File: src/rtl/maxpool_frame_ctrl.sv
`default_nettype none
// =============================================================================
// Module   : maxpool_frame_ctrl
// Function : Frame sequencer for the 2x2 binary max-pool line buffer; tracks
//            raster position and tags pooled outputs with their coordinates.
//            Optional abort input enabled by MAXPOOL_FRAME_CTRL_ABORT_EN.
// Revision : 1.0 - initial release
// =============================================================================
module maxpool_frame_ctrl #(
    parameter int W  = 30,
    parameter int H  = 30,
    parameter int CW = 5,
    parameter int RW = 5
) (
    input  logic          iCLK,
    input  logic          iRSTn,
    input  logic          iSTART,
    input  logic          iVALID,
`ifdef MAXPOOL_FRAME_CTRL_ABORT_EN
    input  logic          iABORT,
`endif
    output logic          oREADY,
    output logic          oEN,
    output logic          oCLR,
    output logic          oPOOL_VALID,
    input  logic          iOUT_READY,
    output logic [CW-1:0] oPCOL,
    output logic [RW-1:0] oPROW,
    output logic          oBUSY,
    output logic          oDONE
);

    typedef enum logic [2:0] {
        S_IDLE  = 3'd0,
        S_CLEAR = 3'd1,
        S_RUN   = 3'd2,
        S_DRAIN = 3'd3,
        S_DONE  = 3'd4
    } state_t;

    localparam logic [CW-1:0] c_colLast = CW'(W - 1);
    localparam logic [RW-1:0] c_rowLast = RW'(H - 1);

    state_t          r_state;
    state_t          w_next;
    logic [CW-1:0]   r_col;
    logic [RW-1:0]   r_row;
    logic            r_poolValid;
    logic [CW-1:0]   r_pcol;
    logic [RW-1:0]   r_prow;
    logic            w_abort;
    logic            w_ready;
    logic            w_accept;
    logic            w_lastPix;
    logic            w_poolSet;

`ifdef MAXPOOL_FRAME_CTRL_ABORT_EN
    assign w_abort = iABORT & (r_state != S_IDLE);
`else
    assign w_abort = 1'b0;
`endif

    // A slot is free when nothing is pending or the pending bit leaves this cycle
    assign w_ready   = (r_state == S_RUN) & ~w_abort & (~r_poolValid | iOUT_READY);
    assign w_accept  = iVALID & w_ready;
    assign w_lastPix = (r_col == c_colLast) & (r_row == c_rowLast);
    assign w_poolSet = w_accept & r_col[0] & r_row[0];

    assign oREADY      = w_ready;
    assign oEN         = w_accept;
    assign oPOOL_VALID = r_poolValid;
    assign oPCOL       = r_pcol;
    assign oPROW       = r_prow;
    assign oBUSY       = (r_state != S_IDLE);

    always_comb begin
        w_next = r_state;
        oCLR   = 1'b0;
        oDONE  = 1'b0;
        case (r_state)
            S_IDLE:  if (iSTART) w_next = S_CLEAR;
            S_CLEAR: begin
                oCLR   = 1'b1;
                w_next = S_RUN;
            end
            S_RUN:   if (w_accept && w_lastPix) w_next = S_DRAIN;
            // Leave as soon as the last pooled bit is gone or leaving this cycle
            S_DRAIN: if (!r_poolValid || iOUT_READY) w_next = S_DONE;
            S_DONE:  begin
                oDONE  = 1'b1;
                w_next = S_IDLE;
            end
            default: w_next = S_IDLE;
        endcase
        if (w_abort) begin
            w_next = S_IDLE;
            oCLR   = 1'b1;
            oDONE  = 1'b0;
        end
    end

    always_ff @(posedge iCLK or negedge iRSTn) begin
        if (!iRSTn) begin
            r_state     <= S_IDLE;
            r_col       <= '0;
            r_row       <= '0;
            r_poolValid <= 1'b0;
            r_pcol      <= '0;
            r_prow      <= '0;
        end else begin
            r_state <= w_next;
            if (w_abort) begin
                r_col       <= '0;
                r_row       <= '0;
                r_poolValid <= 1'b0;
            end else begin
                if (r_state == S_CLEAR) begin
                    r_col <= '0;
                    r_row <= '0;
                end else if (w_accept) begin
                    if (r_col == c_colLast) begin
                        r_col <= '0;
                        r_row <= r_row + 1'b1;
                    end else begin
                        r_col <= r_col + 1'b1;
                    end
                end
                // A new pooled result takes precedence over a simultaneous consume
                if (w_poolSet) begin
                    r_poolValid <= 1'b1;
                    r_pcol      <= {1'b0, r_col[CW-1:1]};
                    r_prow      <= {1'b0, r_row[RW-1:1]};
                end else if (r_poolValid && iOUT_READY) begin
                    r_poolValid <= 1'b0;
                end
            end
        end
    end

endmodule
`default_nettype wire
File: config.mk
export PLATFORM = asap7
export DESIGN_NAME = maxpool_frame_ctrl
export DESIGN_NICKNAME = d
export VERILOG_FILES = /design/src/rtl/maxpool_frame_ctrl.sv
export SDC_FILE = /design/constraint.sdc
export NUM_CORES = 1
export LEC_CHECK = 0
export BUFFER_PORTS_ARGS = -buffer_cell BUFx2_ASAP7_75t_R
export CORE_MARGIN = 1.5
export CORE_UTILIZATION = 60
export CORNER = BC
export CTS_CLUSTER_DIAMETER = 25
export DETAILED_ROUTE_END_ITERATION = 10
export PLACE_DENSITY = 0.88
export SYNTH_ARGS = -nofsm -noshare
export SYNTH_HDL_FRONTEND = slang
export SYNTH_SLANG_ARGS = --single-unit
File: constraint.sdc
# times in ps, capacitances in fF
create_clock -name iCLK -period 350 [get_ports iCLK]
set_clock_uncertainty 20 [all_clocks]
set_input_delay 17.5 -clock iCLK [delete_from_list [all_inputs] [get_ports iCLK]]
set_output_delay 17.5 -clock iCLK [all_outputs]
set_load 1 [all_outputs]
==> reports/results.ini, run 1 <==
[status]
outcome=finished, final reports clean

[die]
io-pin-count=21
initial_core_util=0.633
dieArea_sq_um=70.2
die-height_um=8.38
floorplan.rows=19
die_w_um=8.38
core-area_sq_um=27.4

[worst_setup_path]
endpoint_kind=flip-flop
critical_path_arrival_ps=273
critical_path_required_ps=353
worstRegToRegCells=5
r2r-start=r_state[0]
reg2reg_slack_ps=80
timing.critical_path.from_type=flip-flop
critical_path.reg2reg.endpoint=oPCOL[3]
crit_fanout=16
launching_instance_or_port_of_the_critical_path=r_state[0]
critPathKind=flip-flop to flip-flop
cp-endpoint=oPCOL[3]

[sta]
grt_setup_unrepaired=no
fmax_ghz=3.70
finalWorstPathRequiredPeriod_ps=270
timing.final.max_slew_violations=0
setup_slack_ps=79.8
relSlewSlack=0.692
setup-violations-final=0
worstMarginPinSlew_ps=98.4
tns_ps=0
report.final.hold_viol_count=0
tcrit_tclk_final=0.772
hold-worst-slack_ps=2.55

[detailed_routing]
wl_m4_um=29
m3RoutedLength_um=143
drt-m2-wl_um=99
dr_vias_cell=5.62
routed_wire_length_per_instance_um=1.36
route.detailed.drc=0
total_via_count_after_detailed_routing=1175
firstDrtPassIters=2
detail-route-antenna-nets=0
route.final.wire_length_um=285
detailedRoute.firstIterationViolations=17

[placement]
dp_worst_setup_slack_ps=84.7
place.detailed.hpwl_um=222
postPlaceCellArea_sq_um=20.0
port-buffer-count=18
gpl.final_weighted_congestion=0.533
placed_cells=199

[cells_and_area]
layout.cells.most_common=BUFx2_ASAP7_75t_R
layout.core_utilization=0.759
fin_nets=177
drive_above_1_share=0.310
layout.cells.most_common_list=BUFx2_ASAP7_75t_R, INVx1_ASAP7_75t_R, DFFASRHQNx1_ASAP7_75t_R, TIEHIx1_ASAP7_75t_R, NAND2x1_ASAP7_75t_R
layout-area-overhead-vs-synth_pct=19.8
antenna-diode-count=0
post_layout_nonfiller_instances=209
post-route-cell-area_sq_um=20.8
regArea_sq_um=8.34
multi_input_area_sq_um=6.93
fill_cells=147

[cts]
cts_num_sinks=22
post-cts-setup-buffers=0
path_clk_slew_ps=26
clock_root_cell=BUFx2_ASAP7_75t_R
cts-buffers-inserted=3
clock_tree.buffer_depth=2
cts-htree-levels=1
cts_tree=built
worstSkewPairLatency_ps=35
cts.repair.resized=0
cts_hold_buffers=6

[synthesis]
synth_area_sq_um=17.4
ys.flop_type=DFFASRHQNx1_ASAP7_75t_R
synth_cells=127
postSynthAreaPerCell_sq_um=0.137
ys_seq_area_frac=0.480
yosysUniqueCellTypes=25
async_flop_share=1.00
postSynthRegisterBits=22
ys_warn_count=1

[power_and_ir_drop]
cellLeakagePower_nw=10.2
power_density_nw_per_um2=11500
vdd_drop_max_uv=4610
total_power_consumption_of_the_routed_design_uw=239

[global_route]
grt_pass1_wl_um=486
grt_pass1_vias=1153
global_route.peak_usage_layer=M3
gr-usage-m2=0.109
grt_use_m3=0.110
grt_remaining_overflow=0
grtUsageTotal=0.0532
groute.layer.m4.usage=0.0201
grt_max_degree=23

[run]
maxCapViolations=0

[hold_path]
hp-class=input pin to async pin

## logic make-up (layout without fill, tap and decap cells)
| group | Yosys count | in the layout | synth area share |
|---|---|---|---|
| xor gates and xnor gates | 2 | 2 | 0.0185 |
| buffers and inverters | 31 | 53 | 0.116 |
| DFF | 22 | 22 | 0.480 |
| other | 2 | 24 | 0.00504 |
| and+or+nand+nor | 47 | 47 | 0.247 |
| AOI/OAI and AO/OA | 23 | 23 | 0.134 |
## flip-flops by register name (all words and copies together) (netlist names)
| name | count |
|---|---|
| oPROW | 4 |
| oPCOL | 4 |
| r_col | 5 |
| r_row | 5 |
| oPOOL_VALID | 1 |
| r_state | 3 |
## worst max-delay path, cell delays in order, from the launching register on
cell                     delay, ps
DFFASRHQNx1_ASAP7_75t_R         65
INVx4_ASAP7_75t_R               10
OR5x1_ASAP7_75t_R               60
INVx8_ASAP7_75t_R               13
AND3x1_ASAP7_75t_R              56
OA21x2_ASAP7_75t_R              28
## worst min-delay path by stage
stage | startpoint | to | slack, ps | cells past startpoint
CTS | iRSTn | oPCOL[2] | 2 | 4
floorplan | iRSTn | oPCOL[0] | -19 | 0
finish | iRSTn | oPCOL[2] | 3 | 4
global route | iRSTn | r_col[2] | 3 | 4
detailed placement | iRSTn | oPCOL[2] | 9 | 1
global placement | iRSTn | oPCOL[2] | 8 | 1
## synth_stat cells, types with 3 or more instances
cell type / n / area (sq um)
AND2x2_ASAP7_75t_R: 3 / 0.262
OA211x2_ASAP7_75t_R: 3 / 0.350
AND3x1_ASAP7_75t_R: 6 / 0.525
AND4x1_ASAP7_75t_R: 4 / 0.408
OA21x2_ASAP7_75t_R: 11 / 1.12
AO21x1_ASAP7_75t_R: 7 / 0.612
INVx1_ASAP7_75t_R: 23 / 1.01
OR2x2_ASAP7_75t_R: 4 / 0.350
OR5x1_ASAP7_75t_R: 3 / 0.350
BUFx2_ASAP7_75t_R: 3 / 0.219
OR3x1_ASAP7_75t_R: 7 / 0.612
DFFASRHQNx1_ASAP7_75t_R: 22 / 8.34
NAND2x1_ASAP7_75t_R: 12 / 1.05
NOR2x1_ASAP7_75t_R: 6 / 0.525
## where the power goes
| group | internal [mW] | switching, mW | total, mW |
|---|---|---|---|
| sequential | 0.0753 | 0.0210 | 0.0963 |
| clock | 0.0245 | 0.0277 | 0.0522 |
| combinational | 0.0436 | 0.0466 | 0.0902 |
| total | 0.143 | 0.0953 | 0.239 |
## layout make-up
cell class | count | share of cell area
timing repair buffer | 24 | 0.0841
multi-input combinational | 72 | 0.333
tap | 38 | 0.0533
inverter | 25 | 0.0596
sequential | 22 | 0.401
clock buffer | 4 | 0.0189
tie | 24 | 0.0505
## routing by layer
metal,part of all wire,up-vias
M7,0,-
M5,0.042,0
M4,0.10,13
M3,0.50,71
M1,-,473
M6,0,0
M2,0.35,618
Power figures use the tool's default switching activity.
==> run 2, diff against run 1 <==
Settings changed: CORE_UTILIZATION 60 to 51, PLACE_DENSITY 0.88 to 0.8.
Clock period 350 ps to 245 ps, I/O delays scaled along.
==> run 2 against run 1 <==
- total power increased by 48%
- maximum frequency increased by 14%
- setup slack worse by 72 ps
- first-iteration DRC count rose to 3.0 times the previous value
- combinational power increased by 91%
- critical endpoint is now r_row[4]
- highest routed layer unchanged
- sequential share of layout area is 1.7 points lower
- hold slack improved by 4.3 ps
==> reports/results.ini, run 2 (same netlist as run 1, synthesis figures left out) <==
[worst_setup_path]
critical_path_arrival_ps=242  ; was 273 ps
worstPathBufferInverterCount=0  ; was 2
reg2reg_slack_ps=7  ; was 80 ps
timing.critical_path.cells=NOR2x1 -> OR5x1 -> OR5x1 -> XOR2x2 -> AND2x2  ; was INVx4 -> OR5x1 -> INVx8 -> AND3x1 -> OA21x2
worst_path_dominant_cell_family=simple AND/OR/NAND/NOR gates  ; unchanged
timing.critical_path.slowest_cell_delay_ps=57  ; was 65 ps
crit_path_frequent_cell=OR5x1_ASAP7_75t_R
timing.critical_path.from_type=flip-flop  ; unchanged
crit_fanout=6  ; was 16
critical-path-slowest-cell=OR5x1_ASAP7_75t_R  ; was DFFASRHQNx1_ASAP7_75t_R
critPathKind=flip-flop to flip-flop  ; unchanged
critical_path_required_ps=249  ; was 353 ps
endpoint_kind=flip-flop  ; unchanged

[cells_and_area]
largest_registers=r_col (5), r_row (5)  ; unchanged
post_layout_nonfiller_instances=224  ; was 209
layout.cells.most_common=BUFx2_ASAP7_75t_R  ; unchanged
antenna-diode-count=0  ; unchanged
layout.core_utilization=0.664  ; was 0.759
layout-area-overhead-vs-synth_pct=25.2  ; was 19.8%
fin_nets=188  ; was 177
layout.cells.most_common_list=BUFx2_ASAP7_75t_R, INVx1_ASAP7_75t_R, DFFASRHQNx1_ASAP7_75t_R, TIEHIx1_ASAP7_75t_R, NAND2x1_ASAP7_75t_R  ; unchanged
drive_above_1_share=0.352  ; was 0.310

[global_route]
grt_remaining_overflow=0  ; unchanged
grtUsageTotal=0.0496  ; was 0.0532
grt_pass1_wl_um=503  ; was 486 um
grt_max_degree=23  ; unchanged
grt_pass1_vias=1177  ; was 1153

[sta]
finalWorstPathRequiredPeriod_ps=238  ; was 270 ps
fmax_ghz=4.21  ; was 3.70 GHz
tcrit_tclk_final=0.969  ; was 0.772
worstMarginPinSlew_ps=68.7  ; was 98.4 ps
report.final.hold_viol_count=0  ; unchanged
relSlewSlack=0.785  ; was 0.692
setup_slack_ps=7.48  ; was 79.8 ps
tns_ps=0  ; unchanged
timing.final.max_slew_violations=0  ; unchanged
setup-violations-final=0  ; unchanged
grt_setup_unrepaired=no  ; unchanged

[cts]
cts-buffers-inserted=3  ; unchanged
cts_num_sinks=22  ; unchanged
clock_tree.buffer_depth=2  ; unchanged
path_clk_slew_ps=29  ; was 26 ps
worstSkewPairLatency_ps=36  ; was 35 ps
cts_tree=built  ; unchanged
cts-htree-levels=1  ; unchanged
clock_root_cell=BUFx2_ASAP7_75t_R  ; unchanged

[detailed_routing]
route.final.wire_length_um=296  ; was 285 um
route.detailed.drc=0  ; unchanged
wl_m4_um=21  ; was 29 um
detailedRoute.firstIterationViolations=51  ; was 17
m3RoutedLength_um=154  ; was 143 um
firstDrtPassIters=2  ; unchanged
routed_wire_length_per_instance_um=1.32  ; was 1.36 um
total_via_count_after_detailed_routing=1265  ; was 1175
drt-m2-wl_um=110  ; was 99 um
detail-route-antenna-nets=0  ; unchanged
dr_vias_cell=5.65  ; was 5.62

[die]
die_w_um=8.84  ; was 8.38 um
core-area_sq_um=32.8  ; was 27.4 sq um
floorplan.rows=21  ; was 19
die-height_um=8.84  ; was 8.38 um
io-pin-count=21  ; unchanged
initial_core_util=0.530  ; was 0.633
dieArea_sq_um=78.1  ; was 70.2 sq um

[placement]
dp_worst_setup_slack_ps=13.7  ; was 84.7 ps
gpl.final_weighted_congestion=0.488  ; was 0.533
place.detailed.hpwl_um=234  ; was 222 um
port-buffer-count=18  ; unchanged
placed_cells=211  ; was 199

[power_and_ir_drop]
power_switching_uw=145  ; was 95.3 uW
power.share.clock=0.178  ; was 0.219
cellLeakagePower_nw=11.1  ; was 10.2 nW
power.share.switching=0.411  ; was 0.399
comb_power_share=0.486  ; was 0.378
vdd_drop_max_uv=7650  ; was 4610 uV
internal_power_uw=208  ; was 143 uW
power_frac_seq=0.335  ; was 0.403
power_density_nw_per_um2=16300  ; was 11500 nW/um^2

[status]
outcome=finished, final reports clean  ; unchanged

[run]
maxCapViolations=0  ; unchanged

[hold_path]
hp-class=input pin to async pin  ; unchanged

[run 2: changes by cell type in the layout (fill, tap and decap cells not counted)]
cell / before / now
INVx3_ASAP7_75t_R: 0 / 1
BUFx3_ASAP7_75t_R: 0 / 8
BUFx8_ASAP7_75t_R: 1 / 0
BUFx2_ASAP7_75t_R: 27 / 30
[run 2: worst paths after layout]
path | endpoint | depth (start not counted) | from
max | r_row[4] | 5 | oPOOL_VALID
min | oPCOL[1] | 5 | iRSTn
max reg2reg | r_row[4] | 5 | oPOOL_VALID
min reg2reg | r_col[4] | 1 | r_col[4]
max in group asynchronous | r_row[1] | 5 | iRSTn
min in group iCLK | r_state[2] | 5 | iOUT_READY
[run 2: final cells by class]
| class | count | area, sq um |
|---|---|---|
| Clock inverter | 1 | 0.0729 |
| Fill cell | 188 | 11.0 |
| Tie cell | 24 | 1.05 |
| Tap cell | 42 | 1.22 |
| Sequential cell | 22 | 8.34 |
| Timing Repair Buffer | 35 | 2.67 |
| Multi-Input combinational cell | 72 | 6.93 |
| Clock buffer | 3 | 0.219 |
| Inverter | 25 | 1.24 |
[run 2: worst register-to-register path: stages (launching register included)]
cell                     delay, ps
DFFASRHQNx1_ASAP7_75t_R         51
NOR2x1_ASAP7_75t_R              14
OR5x1_ASAP7_75t_R               57
OR5x1_ASAP7_75t_R               43
XOR2x2_ASAP7_75t_R              27
AND2x2_ASAP7_75t_R              14
[run 2: per-layer routing]
metal | up-vias | track usage | share of wire
M7 | - | 0 | 0
M6 | 0 | 0 | 0
M5 | 0 | 0.0179 | 0.034
M4 | 13 | 0.0164 | 0.071
M3 | 65 | 0.105 | 0.52
M2 | 692 | 0.102 | 0.37
M1 | 495 | - | -
[run 2: timing repair]
item,4_1_cts,5_1_grt
hold buffers,9,0
setup buffers,0,0
hold endpoints to repair,25,0
gates resized for setup,0,0
[run 2: power by group through the flow]
stage	Sequential [mW]	Clock (mW)	Combinational [mW]
finish	0.119	0.0631	0.172
global route	0.120	0.0675	0.179
CTS	0.119	0.0637	0.172
detailed placement	0.122	0	0.168
global placement	0.121	0	0.166
floorplan	0.136	0	0.106
[run 2: stage by stage]
step           hold WS (ps)  power (mW)  cell area [sq um]
4_1_cts                7.34       0.354               21.7
5_1_grt                7.43       0.366               21.7
2_1_floorplan         -24.7       0.243               18.3
6_report               6.81       0.354               21.7
3_3_place_gp           3.70       0.287               20.8
3_5_place_dp           4.04       0.290               20.8
==> run 3, diff against run 2 <==
Settings changed: ABC_AREA set to 1, CORE_UTILIZATION 51 to 52.
==> run 3 against run 2 <==
- design area rose by 9.3%
- critical path depth rose by 1
- sequential cell count did not move
- hold slack got worse by 3.3 ps
==> reports/results.ini, run 3 <==
[cts]
cts_tree=built  ; unchanged
path_clk_slew_ps=27  ; was 29 ps
cts.repair.resized=0  ; unchanged
worstSkewPairLatency_ps=36  ; about the same
cts_num_sinks=22  ; unchanged
cts-buffers-inserted=3  ; unchanged
clock_root_cell=BUFx2_ASAP7_75t_R  ; unchanged
cts-htree-levels=1  ; unchanged
clock_tree.buffer_depth=2  ; unchanged
post-cts-setup-buffers=0  ; unchanged
cts_hold_buffers=10  ; was 9

[cells_and_area]
layout-area-overhead-vs-synth_pct=20.0  ; was 25.2%
post_layout_nonfiller_instances=236  ; was 224
antenna-diode-count=0  ; unchanged
fin_nets=198  ; was 188
drive_above_1_share=0.328  ; was 0.352
largest_registers=r_col (5), r_row (5)  ; unchanged
layout.cells.most_common=BUFx2_ASAP7_75t_R  ; unchanged
post-route-cell-area_sq_um=23.8  ; was 21.7 sq um
layout.cells.most_common_list=BUFx2_ASAP7_75t_R, NAND2x1_ASAP7_75t_R, INVx1_ASAP7_75t_R, DFFASRHQNx1_ASAP7_75t_R, TIEHIx1_ASAP7_75t_R  ; was BUFx2_ASAP7_75t_R, INVx1_ASAP7_75t_R, DFFASRHQNx1_ASAP7_75t_R, TIEHIx1_ASAP7_75t_R, NAND2x1_ASAP7_75t_R

[die]
floorplan.rows=22  ; was 21
die-height_um=9.17  ; was 8.84 um
io-pin-count=21  ; unchanged
core-area_sq_um=36.6  ; was 32.8 sq um
dieArea_sq_um=84.1  ; was 78.1 sq um
die_w_um=9.17  ; was 8.84 um
initial_core_util=0.541  ; was 0.530

[detailed_routing]
wl_m4_um=27  ; was 21 um
detail-route-antenna-nets=0  ; unchanged
drt-m2-wl_um=114  ; was 110 um
detailedRoute.firstIterationViolations=9  ; was 51
route.final.wire_length_um=308  ; was 296 um
routed_wire_length_per_instance_um=1.31  ; was 1.32 um
total_via_count_after_detailed_routing=1228  ; was 1265
dr_vias_cell=5.20  ; was 5.65
firstDrtPassIters=2  ; unchanged
m3RoutedLength_um=161  ; was 154 um
route.detailed.drc=0  ; unchanged

[sta]
relSlewSlack=0.771  ; was 0.785
timing.final.max_slew_violations=0  ; unchanged
tns_ps=0  ; unchanged
report.final.hold_viol_count=0  ; unchanged
worstMarginPinSlew_ps=73.2  ; was 68.7 ps
setup-violations-final=0  ; unchanged
finalWorstPathRequiredPeriod_ps=223  ; was 238 ps
fmax_ghz=4.48  ; was 4.21 GHz
tcrit_tclk_final=0.911  ; was 0.969
grt_setup_unrepaired=no  ; unchanged

[synthesis]
ys_warn_count=1  ; unchanged
netlist.area_leader.share=0.422  ; was 0.480
synth_area_sq_um=19.8  ; was 17.4 sq um
synth_most_common_cell=NAND2x1_ASAP7_75t_R  ; was INVx1_ASAP7_75t_R
synthTopCellsByArea=DFFASRHQNx1_ASAP7_75t_R, NAND2x1_ASAP7_75t_R, NOR2x1_ASAP7_75t_R, INVx1_ASAP7_75t_R, OA21x2_ASAP7_75t_R  ; was DFFASRHQNx1_ASAP7_75t_R, OA21x2_ASAP7_75t_R, NAND2x1_ASAP7_75t_R, INVx1_ASAP7_75t_R, AO21x1_ASAP7_75t_R
postSynthAreaPerCell_sq_um=0.138  ; was 0.137 sq um
async_flop_share=1.00  ; unchanged
synth_cells=143  ; was 127
yosysUniqueCellTypes=25  ; unchanged
netlist_top_cells_count=NAND2x1_ASAP7_75t_R, DFFASRHQNx1_ASAP7_75t_R, INVx1_ASAP7_75t_R, NOR2x1_ASAP7_75t_R, OA21x2_ASAP7_75t_R  ; was INVx1_ASAP7_75t_R, DFFASRHQNx1_ASAP7_75t_R, NAND2x1_ASAP7_75t_R, OA21x2_ASAP7_75t_R
ys_seq_area_frac=0.422  ; was 0.480
synth_top_cell_by_area=DFFASRHQNx1_ASAP7_75t_R  ; unchanged
postSynthRegisterBits=22  ; unchanged
ys.flop_type=DFFASRHQNx1_ASAP7_75t_R  ; unchanged

[power_and_ir_drop]
power_frac_seq=0.347  ; was 0.335
cellLeakagePower_nw=12.0  ; was 11.1 nW
power.share.switching=0.441  ; was 0.411
internal_power_uw=396  ; was 208 uW
power.share.clock=0.087  ; was 0.178
vdd_drop_max_uv=7330  ; was 7650 uV
comb_power_share=0.566  ; was 0.486
power_switching_uw=313  ; was 145 uW
power_density_nw_per_um2=29800  ; was 16300 nW/um^2

[worst_setup_path]
timing.critical_path.from_type=flip-flop  ; unchanged
critPathKind=flip-flop to flip-flop  ; unchanged
endpoint_kind=flip-flop  ; unchanged
worstPathBufferInverterCount=1  ; was 0
timing.critical_path.slowest_cell_delay_ps=62  ; was 57 ps
timing.critical_path.cells=NAND2x2 -> NOR2x2 -> NAND3x2 -> INVx6 -> NAND2x2 -> OA21x2  ; was NOR2x1 -> OR5x1 -> OR5x1 -> XOR2x2 -> AND2x2
critical-path-slowest-cell=DFFASRHQNx1_ASAP7_75t_R  ; was OR5x1_ASAP7_75t_R
critical_path_arrival_ps=227  ; was 242 ps
worst_path_dominant_cell_family=simple AND/OR/NAND/NOR gates  ; unchanged
crit_path_frequent_cell=NAND2x2_ASAP7_75t_R  ; was OR5x1_ASAP7_75t_R
critical_path_required_ps=248  ; was 249 ps
crit_fanout=17  ; was 6

[placement]
postPlaceCellArea_sq_um=22.7  ; was 20.8 sq um
gpl.final_weighted_congestion=0.497  ; was 0.488
place.detailed.hpwl_um=245  ; was 234 um
port-buffer-count=18  ; unchanged
placed_cells=222  ; was 211

[hold_path]
hp-class=input pin to flip-flop  ; was input pin to async pin

[global_route]
grt_pass1_wl_um=543  ; was 503 um
grtUsageTotal=0.0482  ; was 0.0496
grt_max_degree=23  ; unchanged
grt_remaining_overflow=0  ; unchanged
grt_pass1_vias=1234  ; was 1177

[run]
maxCapViolations=0  ; unchanged

[status]
outcome=finished, final reports clean  ; unchanged

[run 3: power by group through the flow]
stage | clock, mW | combinational [mW] | sequential, mW
after floorplan | 0 | 0.347 | 0.238
after global placement | 0 | 0.391 | 0.249
after detailed placement | 0 | 0.397 | 0.250
after CTS | 0.0633 | 0.406 | 0.246
after global routing | 0.0671 | 0.423 | 0.250
final | 0.0619 | 0.401 | 0.246
[run 3: layout make-up]
type	count	area, sq um
fill	214	12.8
multi-input combinational	89	9.49
sequential	22	8.34
timing repair buffer	29	2.13
tap	44	1.28
inverter	24	1.17
tie	24	1.05
clock buffer	3	0.219
clock inverter	1	0.0729
[run 3: kinds of logic after synthesis]
family / count (synthesis) / share of synthesized area
flops: 22 / 0.422
compound gates: 25 / 0.138
buf+inv: 30 / 0.0943
simple gates: 59 / 0.301
xor+xnor: 5 / 0.0405
other cells: 2 / 0.00442
[run 3: through the flow]
step                utilization  power (mW)  worst slack (ps)  hold WS (ps)
finish                    0.650       0.709              21.7          3.46
global route              0.650       0.740              14.6          3.93
CTS                       0.650       0.716              23.8          3.48
detailed placement        0.622       0.647              27.6          4.81
global placement          0.622       0.640              32.7          3.86
floorplan                     -       0.585              35.2         -24.7
[run 3: path summary, 6_finish.rpt]
check	from	to	slack, ps	cells after the start
max	r_state[0]	oPCOL[3]	22	6
min in group asynchronous	iRSTn	oPROW[3]	7	5
max in group asynchronous	iRSTn	r_state[1]	178	5
min	iSTART	r_state[0]	3	6
max reg2reg	r_state[0]	oPCOL[3]	22	6
min reg2reg	r_col[4]	r_col[4]	20	1
[run 3: routing by layer]
| layer | vias up | GRT usage | part of all wire |
|---|---|---|---|
| M1 | 502 | - | - |
| M2 | 660 | 0.0977 | 0.37 |
| M3 | 57 | 0.106 | 0.52 |
| M4 | 9 | 0.0176 | 0.088 |
| M5 | 0 | 0.0104 | 0.016 |
| M6 | 0 | 0 | 0 |
| M7 | - | 0 | 0 |
[run 3: tightest hold or removal path, stage by stage]
cell and delay, ps:
BUFx2_ASAP7_75t_R 10, BUFx2_ASAP7_75t_R 12, NOR2x1_ASAP7_75t_R 8, NOR2x1_ASAP7_75t_R 9, AND2x2_ASAP7_75t_R 17, AOI21x1_ASAP7_75t_R 6
